===== config.mk =====
export PLATFORM = asap7
export DESIGN_NAME = button_conditioner
export DESIGN_NICKNAME = d
export VERILOG_FILES = /design/src/rtl/button_conditioner.sv
export SDC_FILE = /design/constraint.sdc
export NUM_CORES = 1
export LEC_CHECK = 0
export BUFFER_PORTS_ARGS = -buffer_cell BUFx2_ASAP7_75t_R
export CAP_MARGIN = 20
export CELL_PAD_IN_SITES_DETAIL_PLACEMENT = 1
export CELL_PAD_IN_SITES_GLOBAL_PLACEMENT = 2
export CORE_MARGIN = 1
export CORE_UTILIZATION = 43
export CORNER = TC
export DETAILED_ROUTE_END_ITERATION = 8
export MAX_ROUTING_LAYER = M5
export PLACE_DENSITY_LB_ADDON = 0.1
export SYNTH_ARGS = -nofsm -noshare
export SYNTH_HDL_FRONTEND = slang
export SYNTH_SLANG_ARGS = --single-unit

===== constraint.sdc =====
# times in ps, capacitances in fF
create_clock -name clk -period 340 [get_ports clk]
set_input_delay 17 -clock clk [delete_from_list [all_inputs] [get_ports clk]]
set_output_delay 17 -clock clk [all_outputs]
set_load 5 [all_outputs]

===== src/rtl/button_conditioner.sv =====
// button_conditioner: 2-FF sync and debounce for two active-low push buttons, clean one-cycle
// press pulses with simultaneous-press lockout. Define AUTOREPEAT_EN for auto-repeat while held.
module button_conditioner #(
    parameter int DEBOUNCE_CYCLES = 500000,
    parameter int REPEAT_DELAY    = 25000000,
    parameter int REPEAT_PERIOD   = 5000000
) (
    input  logic clk,
    input  logic reset,
    input  logic inc_btn_n,
    input  logic dec_btn_n,
    output logic inc_pulse,
    output logic dec_pulse,
    output logic inc_held,
    output logic dec_held,
    output logic both_pressed
);
    localparam int CNT_W = $clog2(DEBOUNCE_CYCLES);
    localparam logic [CNT_W-1:0] CNT_LAST = CNT_W'(DEBOUNCE_CYCLES - 1);

    typedef enum logic [1:0] {IDLE, ARMED_INC, ARMED_DEC, LOCK} state_t;

    state_t           state;
    state_t           state_next;
    logic [1:0]       sync_meta;
    logic [1:0]       sync_out;
    logic [1:0]       stable;
    logic [1:0]       stable_d;
    logic [CNT_W-1:0] deb_cnt [2];
    logic             inc_s;
    logic             dec_s;
    logic             inc_rise;
    logic             dec_rise;
    logic             inc_fire;
    logic             dec_fire;
    logic             rep_hit;

    generate
        if (DEBOUNCE_CYCLES < 2 || REPEAT_DELAY < 1 || REPEAT_PERIOD < 1) begin : g_param_check
            $error("button_conditioner: illegal parameter values");
        end
    endgenerate

    // Bit 0 carries the increment button, bit 1 the decrement button (raw, active-low).
    always_ff @(posedge clk or posedge reset) begin
        if (reset) begin
            sync_meta <= 2'b11;
            sync_out  <= 2'b11;
        end else begin
            sync_meta <= {dec_btn_n, inc_btn_n};
            sync_out  <= sync_meta;
        end
    end

    // A level change is accepted only after DEBOUNCE_CYCLES consecutive disagreeing samples.
    always_ff @(posedge clk or posedge reset) begin
        if (reset) begin
            stable <= 2'b00;
            for (int i = 0; i < 2; i++) deb_cnt[i] <= '0;
        end else begin
            for (int i = 0; i < 2; i++) begin
                if (~sync_out[i] == stable[i]) begin
                    deb_cnt[i] <= '0;
                end else if (deb_cnt[i] == CNT_LAST) begin
                    stable[i]  <= ~stable[i];
                    deb_cnt[i] <= '0;
                end else begin
                    deb_cnt[i] <= deb_cnt[i] + 1'b1;
                end
            end
        end
    end

    assign inc_s    = stable[0];
    assign dec_s    = stable[1];
    assign inc_rise = stable[0] & ~stable_d[0];
    assign dec_rise = stable[1] & ~stable_d[1];
    assign inc_held = stable[0];
    assign dec_held = stable[1];

    always_ff @(posedge clk or posedge reset) begin
        if (reset) begin
            state     <= IDLE;
            stable_d  <= 2'b00;
            inc_pulse <= 1'b0;
            dec_pulse <= 1'b0;
        end else begin
            state     <= state_next;
            stable_d  <= stable;
            inc_pulse <= inc_fire;
            dec_pulse <= dec_fire;
        end
    end

    // Seeing the other button in an armed state wins over a same-cycle release, so it is never lost.
    always_comb begin
        state_next = state;
        case (state)
            IDLE: begin
                if (inc_s && dec_s)  state_next = LOCK;
                else if (inc_rise)   state_next = ARMED_INC;
                else if (dec_rise)   state_next = ARMED_DEC;
            end
            ARMED_INC: begin
                if (dec_s)           state_next = LOCK;
                else if (!inc_s)     state_next = IDLE;
            end
            ARMED_DEC: begin
                if (inc_s)           state_next = LOCK;
                else if (!dec_s)     state_next = IDLE;
            end
            LOCK: begin
                if (!inc_s && !dec_s) state_next = IDLE;
            end
            default: state_next = IDLE;
        endcase
    end

    always_comb begin
        inc_fire     = 1'b0;
        dec_fire     = 1'b0;
        both_pressed = (state == LOCK);
        case (state)
            IDLE: begin
                inc_fire = inc_rise & ~dec_s;
                dec_fire = dec_rise & ~inc_s;
            end
            ARMED_INC: inc_fire = inc_s & ~dec_s & rep_hit;
            ARMED_DEC: dec_fire = dec_s & ~inc_s & rep_hit;
            default: ;
        endcase
    end

`ifdef AUTOREPEAT_EN
    localparam int REP_MAX = (REPEAT_DELAY > REPEAT_PERIOD) ? REPEAT_DELAY : REPEAT_PERIOD;
    localparam int REP_W   = $clog2(REP_MAX + 1);

    logic [REP_W-1:0] rep_cnt;
    logic             rep_first;

    assign rep_hit = (rep_cnt == (rep_first ? REP_W'(REPEAT_DELAY - 1) : REP_W'(REPEAT_PERIOD - 1)));

    // Counts cycles since the last emitted pulse; the first gap is the longer initial delay.
    always_ff @(posedge clk or posedge reset) begin
        if (reset) begin
            rep_cnt   <= '0;
            rep_first <= 1'b1;
        end else if (inc_fire || dec_fire) begin
            rep_cnt   <= '0;
            rep_first <= (state == IDLE);
        end else if (state == ARMED_INC || state == ARMED_DEC) begin
            rep_cnt   <= rep_cnt + 1'b1;
        end else begin
            rep_cnt   <= '0;
            rep_first <= 1'b1;
        end
    end
`else
    assign rep_hit = 1'b0;
`endif

endmodule

===== asap7_excerpts/config.mk =====
# From asap7/config.mk (excerpt)
# The design's config.mk overrides what is set with ?=.
export DONT_USE_CELLS          = *x1p*_ASAP7* *xp*_ASAP7*
export DONT_USE_CELLS          += SDF* ICG*
export IO_PLACER_H             ?= M4
export IO_PLACER_V             ?= M5
export PLACE_DENSITY ?= 0.60
export MIN_ROUTING_LAYER       ?= M2
export MIN_CLK_ROUTING_LAYER   ?= M4
export MAX_ROUTING_LAYER       ?= M7

===== asap7_excerpts/tech.lef =====
# From asap7/lef/asap7_tech_1x_201209.lef (excerpt)
LAYER M1
  TYPE ROUTING ;
  DIRECTION VERTICAL ;
  PITCH 0.036 ;
  WIDTH 0.018 ;
END M1
LAYER M2
  TYPE ROUTING ;
  DIRECTION HORIZONTAL ;
  WIDTH 0.018 ;
  PITCH 0.045 0.036 ;
END M2
LAYER M3
  TYPE ROUTING ;
  DIRECTION VERTICAL ;
  PITCH 0.036 ;
  WIDTH 0.018 ;
END M3
LAYER M4
  TYPE ROUTING ;
  DIRECTION HORIZONTAL ;
  PITCH 0.048 ;
  WIDTH 0.024 ;
END M4
LAYER M5
  TYPE ROUTING ;
  DIRECTION VERTICAL ;
  PITCH 0.048 ;
  WIDTH 0.024 ;
END M5
LAYER M6
  TYPE ROUTING ;
  DIRECTION HORIZONTAL ;
  PITCH 0.064 ;
  WIDTH 0.032 ;
END M6
LAYER M7
  TYPE ROUTING ;
  DIRECTION VERTICAL ;
  PITCH 0.064 ;
  WIDTH 0.032 ;
  TYPE ROUTING ;
  DIRECTION VERTICAL ;
END M7
# From asap7/lef/asap7sc7p5t_28_R_1x_220121a.lef (excerpt)
SITE asap7sc7p5t
  CLASS CORE ;
  SIZE 0.054 BY 0.270 ;
END asap7sc7p5t

===== asap7_excerpts/setRC.tcl =====
# From asap7/setRC.tcl (excerpt)
# Resistance in kohm and capacitance in fF, per um of wire. Final timing uses extracted values instead.
set_layer_rc -layer M2 -resistance 4.62311E-02 -capacitance 1.84542E-01
set_layer_rc -layer M3 -resistance 3.63251E-02 -capacitance 1.53955E-01
set_layer_rc -layer M4 -resistance 2.03083E-02 -capacitance 1.89434E-01
set_layer_rc -layer M5 -resistance 1.93005E-02 -capacitance 1.71593E-01
set_layer_rc -layer M6 -resistance 1.18619E-02 -capacitance 1.76146E-01
set_layer_rc -layer M7 -resistance 1.25311E-02 -capacitance 1.47030E-01
set_wire_rc -signal -resistance 3.23151E-02 -capacitance 1.73323E-01
set_wire_rc -clock -resistance 5.13971E-02 -capacitance 1.44549E-01

===== asap7_excerpts/cells.lib =====
/* Parts of the Liberty data used for synthesis and timing (excerpt, values as in the source).
   Cells: for some kinds of gate, the type with the most instances after synthesis (run 1). It also
   covers part of the worst setup path after synthesis (run 1). Delay tables are given for some arcs
   of that path, cut to the rows and columns near its slews and loads. The other tables are samples,
   cut to their first index points. All files have the units and conditions of the first. Everything
   else is left out. */
/* asap7/lib/NLDM/asap7sc7p5t_INVBUF_RVT_TT_nldm_220122.lib.gz */
library (asap7sc7p5t_INVBUF_RVT_TT_nldm_211120) {
  delay_model : table_lookup;
  capacitive_load_unit (1,ff);
  leakage_power_unit : "1pW";
  time_unit : "1ps";
  voltage_unit : "1V";
  nom_temperature : 25;
  nom_voltage : 0.7;
  operating_conditions (PVT_0P7V_25C) {
    process : 1;
    temperature : 25;
    voltage : 0.7;
  }
  lu_table_template (delay_template_7x7_x1) {
    variable_1 : input_net_transition;
    variable_2 : total_output_net_capacitance;
  }
  cell (BUFx12f_ASAP7_75t_R) {
    area : 0.26244;
    pin (Y) {
      direction : output;
      function : "A";
      max_capacitance : 368.64;
      timing () {
        related_pin : "A";
        timing_sense : positive_unate;
        timing_type : combinational;
        cell_fall (delay_template_7x7_x1) {
          index_1 ("5, 10, 20, 40");
          index_2 ("5.76, 11.52, 23.04");
          values ( \
            "16.2531, 18.6136, 22.5512", \
            "18.1214, 20.4883, 24.4453", \
            "21.6225, 23.9807, 27.9103", \
            "27.5888, 30.0249, 34.0631" \
          );
        }
      }
    }
    pin (A) {
      direction : input;
      capacitance : 2.34288;
    }
  }
  cell (BUFx6f_ASAP7_75t_R) {
    area : 0.1458;
    pin (Y) {
      direction : output;
      function : "A";
      max_capacitance : 184.32;
      timing () {
        related_pin : "A";
        timing_sense : positive_unate;
        timing_type : combinational;
        cell_fall (delay_template_7x7_x1) {
          index_1 ("10, 20");
          index_2 ("5.76, 11.52");
          values ( \
            "19.9362, 23.7036", \
            "23.4789, 27.2467" \
          );
        }
      }
    }
    pin (A) {
      direction : input;
      capacitance : 1.20287;
    }
  }
  cell (INVx1_ASAP7_75t_R) {
    area : 0.04374;
    leakage_power () {
      value : 51.1588;
    }
    pin (Y) {
      direction : output;
      function : "!A";
      max_capacitance : 46.08;
    }
    pin (A) {
      direction : input;
      capacitance : 0.619928;
    }
  }
}
/* asap7/lib/NLDM/asap7sc7p5t_OA_RVT_TT_nldm_211120.lib.gz */
library (asap7sc7p5t_OA_RVT_TT_nldm_211120) {
  lu_table_template (delay_template_7x7_x1) {
    variable_1 : input_net_transition;
    variable_2 : total_output_net_capacitance;
  }
  cell (OAI21x1_ASAP7_75t_R) {
    area : 0.11664;
    leakage_power () {
      value : 140.085;
    }
    pin (Y) {
      direction : output;
      function : "(!A1 * !A2) + (!B)";
      max_capacitance : 46.08;
      timing () {
        related_pin : "A1";
        timing_sense : negative_unate;
        timing_type : combinational;
        cell_rise (delay_template_7x7_x1) {
          index_1 ("5, 10");
          index_2 ("0.72, 1.44");
          values ( \
            "10.3316, 13.1814", \
            "11.8486, 14.727" \
          );
        }
      }
    }
    pin (A1) {
      direction : input;
      capacitance : 1.1124;
    }
    pin (A2) {
      direction : input;
      capacitance : 0.952497;
    }
    pin (B) {
      direction : input;
      capacitance : 1.25069;
    }
  }
}
/* asap7/lib/NLDM/asap7sc7p5t_SEQ_RVT_TT_nldm_220123.lib */
library (asap7sc7p5t_SEQ_RVT_TT_nldm_220123) {
  lu_table_template (delay_template_7x7) {
    variable_1 : input_net_transition;
    variable_2 : total_output_net_capacitance;
  }
  power_lut_template (passive_power_template_7x1) {
    variable_1 : input_transition_time;
  }
  cell (DFFASRHQNx1_ASAP7_75t_R) {
    area : 0.37908;
    leakage_power () {
      value : 288.555;
    }
    pin (QN) {
      direction : output;
      function : "IQN";
      max_capacitance : 46.08;
      timing () {
        related_pin : "CLK";
        timing_sense : non_unate;
        timing_type : rising_edge;
        cell_fall (delay_template_7x7) {
          index_1 ("5, 10, 20");
          index_2 ("2.88, 5.76");
          values ( \
            "67.2161, 80.6453", \
            "68.9454, 82.3745", \
            "72.3062, 85.7377" \
          );
        }
      }
    }
    pin (CLK) {
      direction : input;
      capacitance : 0.462899;
      internal_power () {
        when : "(!D * !RESETN * !SETN * !QN)";
        rise_power (passive_power_template_7x1) {
          index_1 ("5, 10");
          values ( \
            "0.267014, 0.264108" \
          );
        }
      }
    }
    pin (D) {
      direction : input;
      capacitance : 0.561679;
    }
    pin (RESETN) {
      direction : input;
      capacitance : 0.73979;
    }
    pin (SETN) {
      direction : input;
      capacitance : 1.07945;
    }
    ff (IQN,IQNN) {
      clear : "!SETN";
      clocked_on : "CLK";
      next_state : "!D";
      preset : "!RESETN";
    }
  }
}
/* asap7/lib/NLDM/asap7sc7p5t_SIMPLE_RVT_TT_nldm_211120.lib.gz */
library (asap7sc7p5t_SIMPLE_RVT_TT_nldm_211120) {
  lu_table_template (delay_template_7x7_x1) {
    variable_1 : input_net_transition;
    variable_2 : total_output_net_capacitance;
  }
  cell (AND3x2_ASAP7_75t_R) {
    area : 0.10206;
    pin (Y) {
      direction : output;
      function : "(A * B * C)";
      max_capacitance : 92.16;
      timing () {
        related_pin : "B";
        timing_sense : positive_unate;
        timing_type : combinational;
        cell_rise (delay_template_7x7_x1) {
          index_1 ("5, 10, 20");
          index_2 ("1.44, 2.88");
          values ( \
            "27.904, 32.1262", \
            "29.0595, 33.2905", \
            "31.3807, 35.5937" \
          );
        }
      }
    }
    pin (A) {
      direction : input;
      capacitance : 0.590458;
    }
    pin (B) {
      direction : input;
      capacitance : 0.550805;
    }
    pin (C) {
      direction : input;
      capacitance : 0.584114;
    }
  }
  cell (OR5x1_ASAP7_75t_R) {
    area : 0.11664;
    pin (Y) {
      direction : output;
      function : "(A) + (B) + (C) + (D) + (E)";
      max_capacitance : 46.08;
      timing () {
        related_pin : "C";
        timing_sense : positive_unate;
        timing_type : combinational;
        cell_fall (delay_template_7x7_x1) {
          index_1 ("40, 80");
          index_2 ("0.72, 1.44, 2.88");
          values ( \
            "50.0224, 54.5835, 61.8386", \
            "56.4011, 61.1034, 68.5777" \
          );
        }
      }
    }
    pin (A) {
      direction : input;
      capacitance : 0.516661;
    }
    pin (B) {
      direction : input;
      capacitance : 0.469667;
    }
    pin (C) {
      direction : input;
      capacitance : 0.468006;
    }
    pin (D) {
      direction : input;
      capacitance : 0.468636;
    }
    pin (E) {
      direction : input;
      capacitance : 0.505944;
    }
  }
}

Cells and area after synthesis (run 1), for the excerpt's cell types.
Instances and area: DFFASRHQNx1 (count 50, area 18.954 sq um); OAI21x1 (count 22, area 2.566 sq um); INVx1 (count 21, area 0.919 sq um); OR5x1 (count 5, area 0.583 sq um); BUFx6f (count 2, area 0.292 sq um); BUFx12f (count 1, area 0.262 sq um); AND3x2 (count 1, area 0.102 sq um); types not in the excerpt (21) (count 125, area 12.451 sq um); all cells (count 227, area 36.129 sq um).

Slew, load and delay along the worst setup path after synthesis (run 1). OpenSTA, ideal clock, no wires.

Path kind: flip-flop to flip-flop. Launch clock arrival: 0.0 ps.

Arcs: DFFASRHQNx1 (arc CLK to QN, edge in and out rise to fall, input transition 0.0 ps, fanout 5, load capacitance 3.55 fF, arc delay 68.6 ps, output arrival 68.6 ps); OR5x1 (arc C to Y, edge in and out fall to fall, input transition 42.4 ps, fanout 1, load capacitance 1.20 fF, arc delay 53.5 ps, output arrival 122.1 ps); BUFx6f (arc A to Y, edge in and out fall to fall, input transition 19.9 ps, fanout 10, load capacitance 7.46 fF, arc delay 24.6 ps, output arrival 146.6 ps); OR4x1 (arc B to Y, edge in and out fall to fall, input transition 13.3 ps, fanout 1, load capacitance 1.20 fF, arc delay 38.8 ps, output arrival 185.4 ps); BUFx6f (arc A to Y, edge in and out fall to fall, input transition 17.5 ps, fanout 8, load capacitance 9.33 fF, arc delay 24.9 ps, output arrival 210.4 ps); BUFx12f (arc A to Y, edge in and out fall to fall, input transition 15.4 ps, fanout 10, load capacitance 6.48 fF, arc delay 20.3 ps, output arrival 230.6 ps); OAI21x1 (arc A1 to Y, edge in and out fall to rise, input transition 9.1 ps, fanout 1, load capacitance 0.55 fF, arc delay 10.9 ps, output arrival 241.5 ps); AND3x2 (arc B to Y, edge in and out rise to rise, input transition 14.8 ps, fanout 1, load capacitance 0.56 fF, arc delay 27.6 ps, output arrival 269.1 ps).

Arrival time: 269.1 ps. Required time: 320.3 ps. Setup slack: 51.1 ps.

==> metrics, run 1 <==
die width=11.17 um; Max FO, Critical Path=16; leak pwr=26.99 nW; vias per cell=6.190; via count=2247; setup bufs post-CTS=0; Final Hold Fails=0; post-route setup TNS=0 ps; synthesized area per cell=0.1592 um2; type of the most critical hold path=in -> async; # diodes=0; Setup Crit Path Kind=reg -> reg; DRT Pass-1 Iters=3; Die ar.=124.7 um2; pwr dens=4932 nW/um2; M3 wire len=313 um; Filler Cell Count=540; period utilization=0.8959; first-pass GRT wire length=1.016 mm; GRT Overall Usage=0.08188; status=finished, final reports clean; GR Overflow Total=0; Worst path max stage delay=86 ps; Final Max Tran Viols=0; Post-Layout Inst Area=41.54 um2; total power=0.0002049 W; relative slew slack=0.5227; clk buf depth=2; # IOs=9; Clock Skew=7.077 ps; MaxCap Viol Count=0; Worst EP required=380 ps; Tmin final=304.6 ps; WL M2=265 um; crit end category=register; IO Port Bufs=8; DRC=0; crit path launch type=register; aggregate routed wire length=609 um; crit-path cells=OR5x1 -> OR4x1 -> OAI21x1 -> OA211x2; CP max-delay cell=OR4x1; row count=33; HPWL after DPL=423 um; highest routed layer=M5; Least-Margin Pin Slew=152.7 ps; endpoints failing setup=0; Peak Freq=3.283 GHz; Die Y=11.17 um; M4 wire len=24 um; CTS tree=built; clk sink count=50; starting density of the core=0.4443; post-synth cell types=28; largest net degree at the start of global routing=35; GPL Wtd Cong=0.5302; fraction of layout cells with a size suffix above 1=0.2559; multi-input combinational cell area=15.00 um2; VDD IR-drop max=0.001317 V; Root Buffer=BUFx2; RSZ-0062 raised after global routing=no; Crit path max-delay family=simple AND/OR/NAND/NOR gates; drt wl/cell=1.678 um; sequential-to-total area share from yosys stat=0.5246; Reg area=18.95 um2; register bit total from synthesis=50; Mapped Area=36.13 um2; Clock Latency Late Sink=58 ps; Placed Instance Area=40.20 um2; Num CTS Buffers=5; Post-DRT Antenna Nets=0; H-tree depth=2; vias in the first global route=2199; Clock transition at path regs=47 ps; CP Buf/Inv Count=0; core box area=81.31 um2; Area growth syn-to-layout=14.97%; Worst Path Arrival=345 ps; Post-Synthesis Cells=227; Final #Nets=300; Synthesis Warnings=1; Iter 0 DRT Violations=84
==> what timing repair did <==
action | 4_1_cts | 5_1_grt
hold buffers | 9 | 0
hold endpoints to repair | 31 | 0
gates resized for setup | 0 | 0
==> metrics by stage <==
step	cells	hold WS [ps]	worst slack [ps]	utilization
6_report	363	4.156	35.40	0.5108
5_1_grt	363	7.707	25.53	0.5108
4_1_cts	363	4.304	35.91	0.5108
3_5_place_dp	346	22.64	42.76	0.4944
3_3_place_gp	346	22.38	45.06	0.4944
2_1_floorplan	276	6.624	51.14	-
==> cell usage after synthesis <==
cell type / n / area share
AND2x2: 8 / 0.019
AND3x1: 19 / 0.046
AND3x2: 1 / 0.0028
AND4x1: 6 / 0.017
AND5x1: 4 / 0.013
AOI21x1: 4 / 0.013
BUFx12f: 1 / 0.0073
BUFx2: 5 / 0.010
BUFx3: 2 / 0.0048
BUFx4f: 1 / 0.0032
BUFx6f: 2 / 0.0081
DFFASRHQNx1: 50 / 0.52
INVx1: 21 / 0.025
NAND2x1: 13 / 0.031
NOR2x1: 2 / 0.0048
NOR3x1: 1 / 0.0044
OA211x2: 7 / 0.023
OA21x2: 3 / 0.0085
OA31x2: 1 / 0.0061
OAI21x1: 22 / 0.071
OR2x2: 13 / 0.031
OR3x1: 14 / 0.034
OR3x2: 1 / 0.0028
OR4x1: 11 / 0.031
OR5x1: 5 / 0.016
TIEHIx1: 1 / 0.0012
XNOR2x2: 3 / 0.013
XOR2x2: 6 / 0.027
==> final timing paths <==
path,startpoint,end,slack [ps],depth (start not counted)
min in group clk,dec_btn_n,sync_meta[1],17,5
worst max register to register,deb_cnt[20],deb_cnt[32],35,4
max in group asynchronous,reset,stable[1],236,4
worst min register to register,sync_meta[0],sync_out[0],43,1
worst min-delay path,reset,deb_cnt[1],4,3
worst max-delay path,deb_cnt[20],deb_cnt[32],35,4
==> layout by cell type (no fill, tap or decap) <==
cell type | synthesis | final
DFFASRHQNx1 | 50 | 50
TIEHIx1 | 1 | 50
OAI21x1 | 22 | 22
BUFx2 | 5 | 22
INVx1 | 21 | 20
AND3x1 | 19 | 19
OR3x1 | 14 | 14
NAND2x1 | 13 | 13
OR2x2 | 13 | 13
OR4x1 | 11 | 11
AND2x2 | 8 | 8
OA211x2 | 7 | 7
BUFx3 | 2 | 7
AND4x1 | 6 | 6
XOR2x2 | 6 | 6
OR5x1 | 5 | 5
AND5x1 | 4 | 4
AOI21x1 | 4 | 4
OA21x2 | 3 | 3
XNOR2x2 | 3 | 3
NOR2x1 | 2 | 2
INVx3 | 0 | 2
NOR3x1 | 1 | 1
OA31x2 | 1 | 1
OR3x2 | 1 | 1
AND3x2 | 1 | 1
INVx2 | 0 | 1
BUFx8 | 0 | 1
==> power by group <==
part,leakage [nW],internal (W),switching [W]
clock,0.733,0.0000275,0.0000556
sequential,7.26,0.000101,0.00000248
combinational,19.0,0.00000632,0.0000118
total,27.0,0.000135,0.0000699
==> layout make-up <==
class | count | area share
tie cells | 50 | 0.05265
inverters | 21 | 0.02246
well taps | 66 | 0.04633
flip-flops and latches | 50 | 0.4563
clock inverters | 2 | 0.003510
repair buffers | 24 | 0.04458
multi-input cells | 144 | 0.3612
clock buffers | 6 | 0.01299
==> sequential cells by signal, indices dropped and copies added, names as in the netlist <==
name / cells
deb_cnt: 38
dec_pulse: 1
inc_pulse: 1
stable: 2
stable_d: 2
state: 2
sync_meta: 2
sync_out: 2
==> logic make-up (layout without fill, tap and decap cells) <==
group / Yosys count / count (layout) / share of synthesized area
simple gates: 98 / 98 / 0.2542
flops: 50 / 50 / 0.5246
compound gates: 37 / 37 / 0.1211
buf+inv: 32 / 53 / 0.05892
xor+xnor: 9 / 9 / 0.03995
other cells: 1 / 50 / 0.001211
==> layer usage <==
layer	up-vias	global-route usage
M7	-	-
M4	8	0.01753
M2	1315	0.1459
M5	0	0.01214
M6	0	-
M1	877	-
M3	47	0.1303
==> worst reg2reg max path, stage by stage, from the launching register on <==
cell	delay (ps)
DFFASRHQNx1	81
OR5x1	57
OR4x1	86
OAI21x1	33
OA211x2	31
Power figures use the tool's default switching activity.
==> run 2, diff against run 1 <==
- RECOVER_POWER: default -> 100
==> metrics, run 2 (synthesized netlist as in run 1, its figures left out) <==
status=finished, final reports clean; starting density of the core=0.4443 (unchanged); max reg flops=38 (unchanged); Least-Margin Pin Slew=300.6 ps (+147.9 ps); DRT Pass-1 Iters=3 (unchanged); Tmin final=305.5 ps (+0.9183 ps); GRT Overall Usage=0.08188 (unchanged); Final Hold Fails=0 (unchanged); largest net degree at the start of global routing=35 (unchanged); # diodes=0 (unchanged); leak pwr=26.63 nW (-1.3%); Num CTS Buffers=5 (unchanged); Max FO, Critical Path=16 (unchanged); post-route setup TNS=0 ps (unchanged); die width=11.17 um (unchanged); r2r worst-path depth=4 (unchanged); multi-input combinational cell area=14.99 um2 (about the same); HPWL after DPL=423 um (unchanged); VDD IR-drop max=0.001317 V (about the same); Reg with most FFs=deb_cnt; crit path launch type=register; post-CTS sizing=0 (unchanged); # IOs=9 (unchanged); Post-DRT Antenna Nets=0 (unchanged); via count=2256 (+0.40%); Setup Crit Path Kind=reg -> reg; Clock transition at path regs=47 ps (about the same); Final #Nets=300 (unchanged); Worst Path Arrival=343 ps (-2 ps); clk buf depth=2 (unchanged); WL M2=266 um (+0.38%); endpoints failing setup=0 (unchanged); Reg area=18.95 um2 (unchanged); first-pass GRT wire length=1.016 mm (unchanged); vias per cell=6.215 (+0.40%); M4 wire len=23 um (-4.2%); Area growth syn-to-layout=14.69%; drt wl/cell=1.678 um (unchanged); RSZ-0062 raised after global routing=no; aggregate routed wire length=609 um (unchanged); M3 wire len=312 um (-0.32%); MaxCap Viol Count=0 (unchanged); Clock Latency Late Sink=58 ps (about the same); DRC=0 (unchanged); crit end category=register; CTS tree=built; crit path from=deb_cnt[20]; H-tree depth=2 (unchanged); row count=33 (unchanged); Worst Setup EP=deb_cnt[30]; clk sink count=50 (unchanged); pwr dens=4939 nW/um2 (+0.14%); RR Startpoint=deb_cnt[20]; fin util=0.5096 (-0.001255); period utilization=0.8986 (+0.002701); Die Y=11.17 um (unchanged); highest routed layer=M5; IO Port Bufs=8 (unchanged); RR Endpoint=deb_cnt[30]; GR Overflow Total=0 (unchanged); Die ar.=124.7 um2 (unchanged); Peak Freq=3.273 GHz (-0.30%); Worst R2R Setup Slack=34 ps (about the same); relative slew slack=0.06059 (-0.4621); Final Max Tran Viols=0 (unchanged); GPL Wtd Cong=0.5302 (unchanged); Clock Skew=7.052 ps (-0.02503 ps); Iter 0 DRT Violations=84 (unchanged); most frequent cells in the layout=50 x DFFASRHQNx1, 50 x TIEHIx1, 27 x BUFx2; Root Buffer=BUFx2; fraction of layout cells with a size suffix above 1=0.2492 (-0.006734); Worst EP required=378 ps (-2 ps); core box area=81.31 um2 (unchanged); vias in the first global route=2199 (unchanged); Filler Cell Count=547 (+1.3%); type of the most critical hold path=in -> reg
[run 2: changes by cell type in the layout (fill, tap and decap cells not counted)]
cell	delta
BUFx3	-5
INVx1	+1
OR3x2	-1
INVx2	-1
BUFx2	+5
OR3x1	+1
[run 2: stage by stage]
step	hold WS, ps	total power (W)	setup slack (ps)	cells	instance area (um2)
detailed placement	22.64	0.0001241	42.76	346	40.20
floorplan	6.624	0.0001212	51.14	276	38.27
CTS	4.304	0.0002069	35.91	363	41.54
global route	14.39	0.0002122	24.87	363	41.44
global placement	22.38	0.0001239	45.06	346	40.20
finish	17.58	0.0002047	34.48	363	41.44
[run 2: what timing repair did]
item,in CTS,in global routing
endpoints found under the hold margin,31,0
setup buffers,0,0
endpoints found under the setup margin,0,0
hold buffers,9,0
[run 2: where the power goes]
group | total, W | internal [W] | switching, W
combinational | 0.0000179 | 0.00000615 | 0.0000118
sequential | 0.000104 | 0.000101 | 0.00000249
clock | 0.0000830 | 0.0000275 | 0.0000556
[run 2: how the worst min path moves through the flow]
stage                   start            to  depth (start not counted)
floorplan           inc_btn_n  sync_meta[0]                          0
global placement    inc_btn_n  sync_meta[0]                          1
detailed placement  dec_btn_n  sync_meta[1]                          1
CTS                     reset    deb_cnt[0]                          3
global route        dec_btn_n  sync_meta[1]                          5
finish              dec_btn_n  sync_meta[1]                          5
[run 2: layer usage]
metal,GRT usage,up-vias
M7,-,-
M3,0.1303,45
M1,-,877
M2,0.1459,1327
M4,0.01753,7
M5,0.01214,0
M6,-,0
[run 2: cell type report]
cell class              instances  share of cell area
clock inverters                 2            0.003519
flip-flops and latches         50              0.4574
multi-input cells             144              0.3617
tie cells                      50             0.05278
repair buffers                 24             0.04293
well taps                      66             0.04645
inverters                      21             0.02217
clock buffers                   6             0.01302
[run 2: critical path: stages, from the launching register on]
cell and delay (ps):
DFFASRHQNx1 81, OR5x1 56, OR4x1 85, BUFx2 46, AOI21x1 13
==> run 3, diff against run 2 <==
- CORE_UTILIZATION: 43 -> 44
==> metrics, run 3 (synthesized netlist as in run 1, its figures left out) <==
status=finished, final reports clean; crit path launch type=register; endpoints failing setup=0 (unchanged); GPL Wtd Cong=0.5270 (-0.60%); crit-path cells=OR3x1 -> OR3x1 -> OR3x1 -> AOI21x1; vias per cell=6.269 (+0.87%); pwr dens=5272 nW/um2 (+6.7%); HPWL after DPL=404.5 um (-4.4%); Clock Skew=5.028 ps (-2.025 ps); crit end category=register; DRT Pass-1 Iters=2 (-1); row count=33 (unchanged); Crit path max-delay family=simple AND/OR/NAND/NOR gates; clk buf depth=2 (unchanged); type of the most critical hold path=in -> reg; Post-DRT Antenna Nets=0 (unchanged); first-pass GRT wire length=974 um (-4.1%); Root Buffer=BUFx2; total power=0.0002187 W (+6.8%); Num CTS Buffers=5 (unchanged); Clock transition at path regs=42 ps (-5 ps); Placed Cells incl. Taps=344 (-0.58%); # IOs=9 (unchanged); H-tree depth=2 (unchanged); die width=11.06 um (-0.94%); RSZ-0062 raised after global routing=no; Die Y=11.06 um (-0.94%); leak pwr=26.67 nW (+0.14%); Die ar.=122.3 um2 (-1.9%); non-filler instance count after layout=361 (-0.55%); crit-path most repeated cell=OR3x1; Worst Path Arrival=336 ps (-7 ps); Iter 0 DRT Violations=60 (-29%); aggregate routed wire length=586 um (-3.8%); CTS tree=built; Area growth syn-to-layout=14.81%; Worst path max stage delay=89 ps (+4 ps); core box area=80.35 um2 (-1.2%); max reg flops=38 (unchanged); Reg with most FFs=deb_cnt; CP max-delay cell=DFFASRHQNx1; DRC=0 (unchanged); starting density of the core=0.4496 (+0.005325); period utilization=0.8758 (-0.02277); vias in the first global route=2142 (-2.6%); clk sink count=50 (unchanged); Tmin final=297.8 ps (-7.741 ps); Final #Nets=298 (-0.67%); Worst EP required=378 ps (about the same); Final Hold Fails=0 (unchanged); post-CTS sizing=0 (unchanged); most frequent cells in the layout=50 x DFFASRHQNx1, 50 x TIEHIx1, 26 x BUFx2; GR Overflow Total=0 (unchanged); IO Port Bufs=8 (unchanged); drt wl/cell=1.623 um (-3.2%); Max FO, Critical Path=15 (-1); post-route setup TNS=0 ps (unchanged); Final Max Tran Viols=0 (unchanged); Peak Freq=3.358 GHz (+2.6%); Clock Latency Late Sink=56 ps (-2 ps); MaxCap Viol Count=0 (unchanged); largest net degree at the start of global routing=31 (-11%); relative slew slack=0.1707 (+0.1101); Setup Crit Path Kind=reg -> reg; VDD IR-drop max=0.001995 V (+52%); Least-Margin Pin Slew=265.4 ps (-35.22 ps); via count=2263 (+0.31%); # diodes=0 (unchanged); fraction of layout cells with a size suffix above 1=0.2441 (-0.005090); GRT Overall Usage=0.07906 (-0.002822); CP Buf/Inv Count=0 (-1)
[run 3: layout make-up]
| cell class | count | area, um2 |
|---|---|---|
| multi-input combinational | 144 | 14.99 |
| inverter | 21 | 0.9185 |
| fill | 553 | 38.87 |
| sequential | 50 | 18.95 |
| tie | 50 | 2.187 |
| timing repair buffer | 22 | 1.618 |
| tap | 66 | 1.925 |
| clock buffer | 8 | 0.8894 |
[run 3: power breakdown]
group          leakage (nW)  switching (W)   total, W  internal (W)
clock network          1.06      0.0000529  0.0000975     0.0000446
registers              7.26     0.00000257   0.000104      0.000101
logic                  18.4      0.0000115  0.0000174    0.00000595
[run 3: per-stage QoR]
step / utilization / hold WS, ps / instance area (um2) / setup WS (ps)
after floorplan: - / 6.624 / 38.27 / 51.14
after global placement: 0.4981 / 22.50 / 40.02 / 59.89
after detailed placement: 0.4981 / 22.51 / 40.02 / 55.91
after CTS: 0.5155 / 1.045 / 41.42 / 51.49
after global routing: 0.5162 / 0.9737 / 41.48 / 30.50
final: 0.5162 / 5.105 / 41.48 / 42.22
[run 3: final timing paths]
check | start | endpoint | slack [ps] | cells past startpoint
worst max-delay path | deb_cnt[5] | deb_cnt[14] | 42 | 4
worst min-delay path | inc_btn_n | sync_meta[0] | 5 | 4
worst max register to register | deb_cnt[5] | deb_cnt[14] | 42 | 4
worst min register to register | sync_meta[1] | sync_out[1] | 45 | 1
max in group asynchronous | reset | deb_cnt[20] | 141 | 5
min in group asynchronous | reset | deb_cnt[2] | 56 | 4
[run 3: repair_timing]
action | CTS | global route
hold buffers | 7 | 2
endpoints found under the hold margin | 27 | 5
setup buffers | 0 | 0
[run 3: metal layers]
layer	track usage	vias to the layer above	wire length, um
M5	0.01229	0	6
M7	-	-	0
M2	0.1437	1330	262
M6	-	0	0
M3	0.1221	53	294
M1	-	873	-
M4	0.01807	7	23
[run 3: worst reg2reg max path, stage by stage, from the launching register on]
cell and delay (ps):
DFFASRHQNx1 89, OR3x1 45, OR3x1 77, OR3x1 55, AOI21x1 14
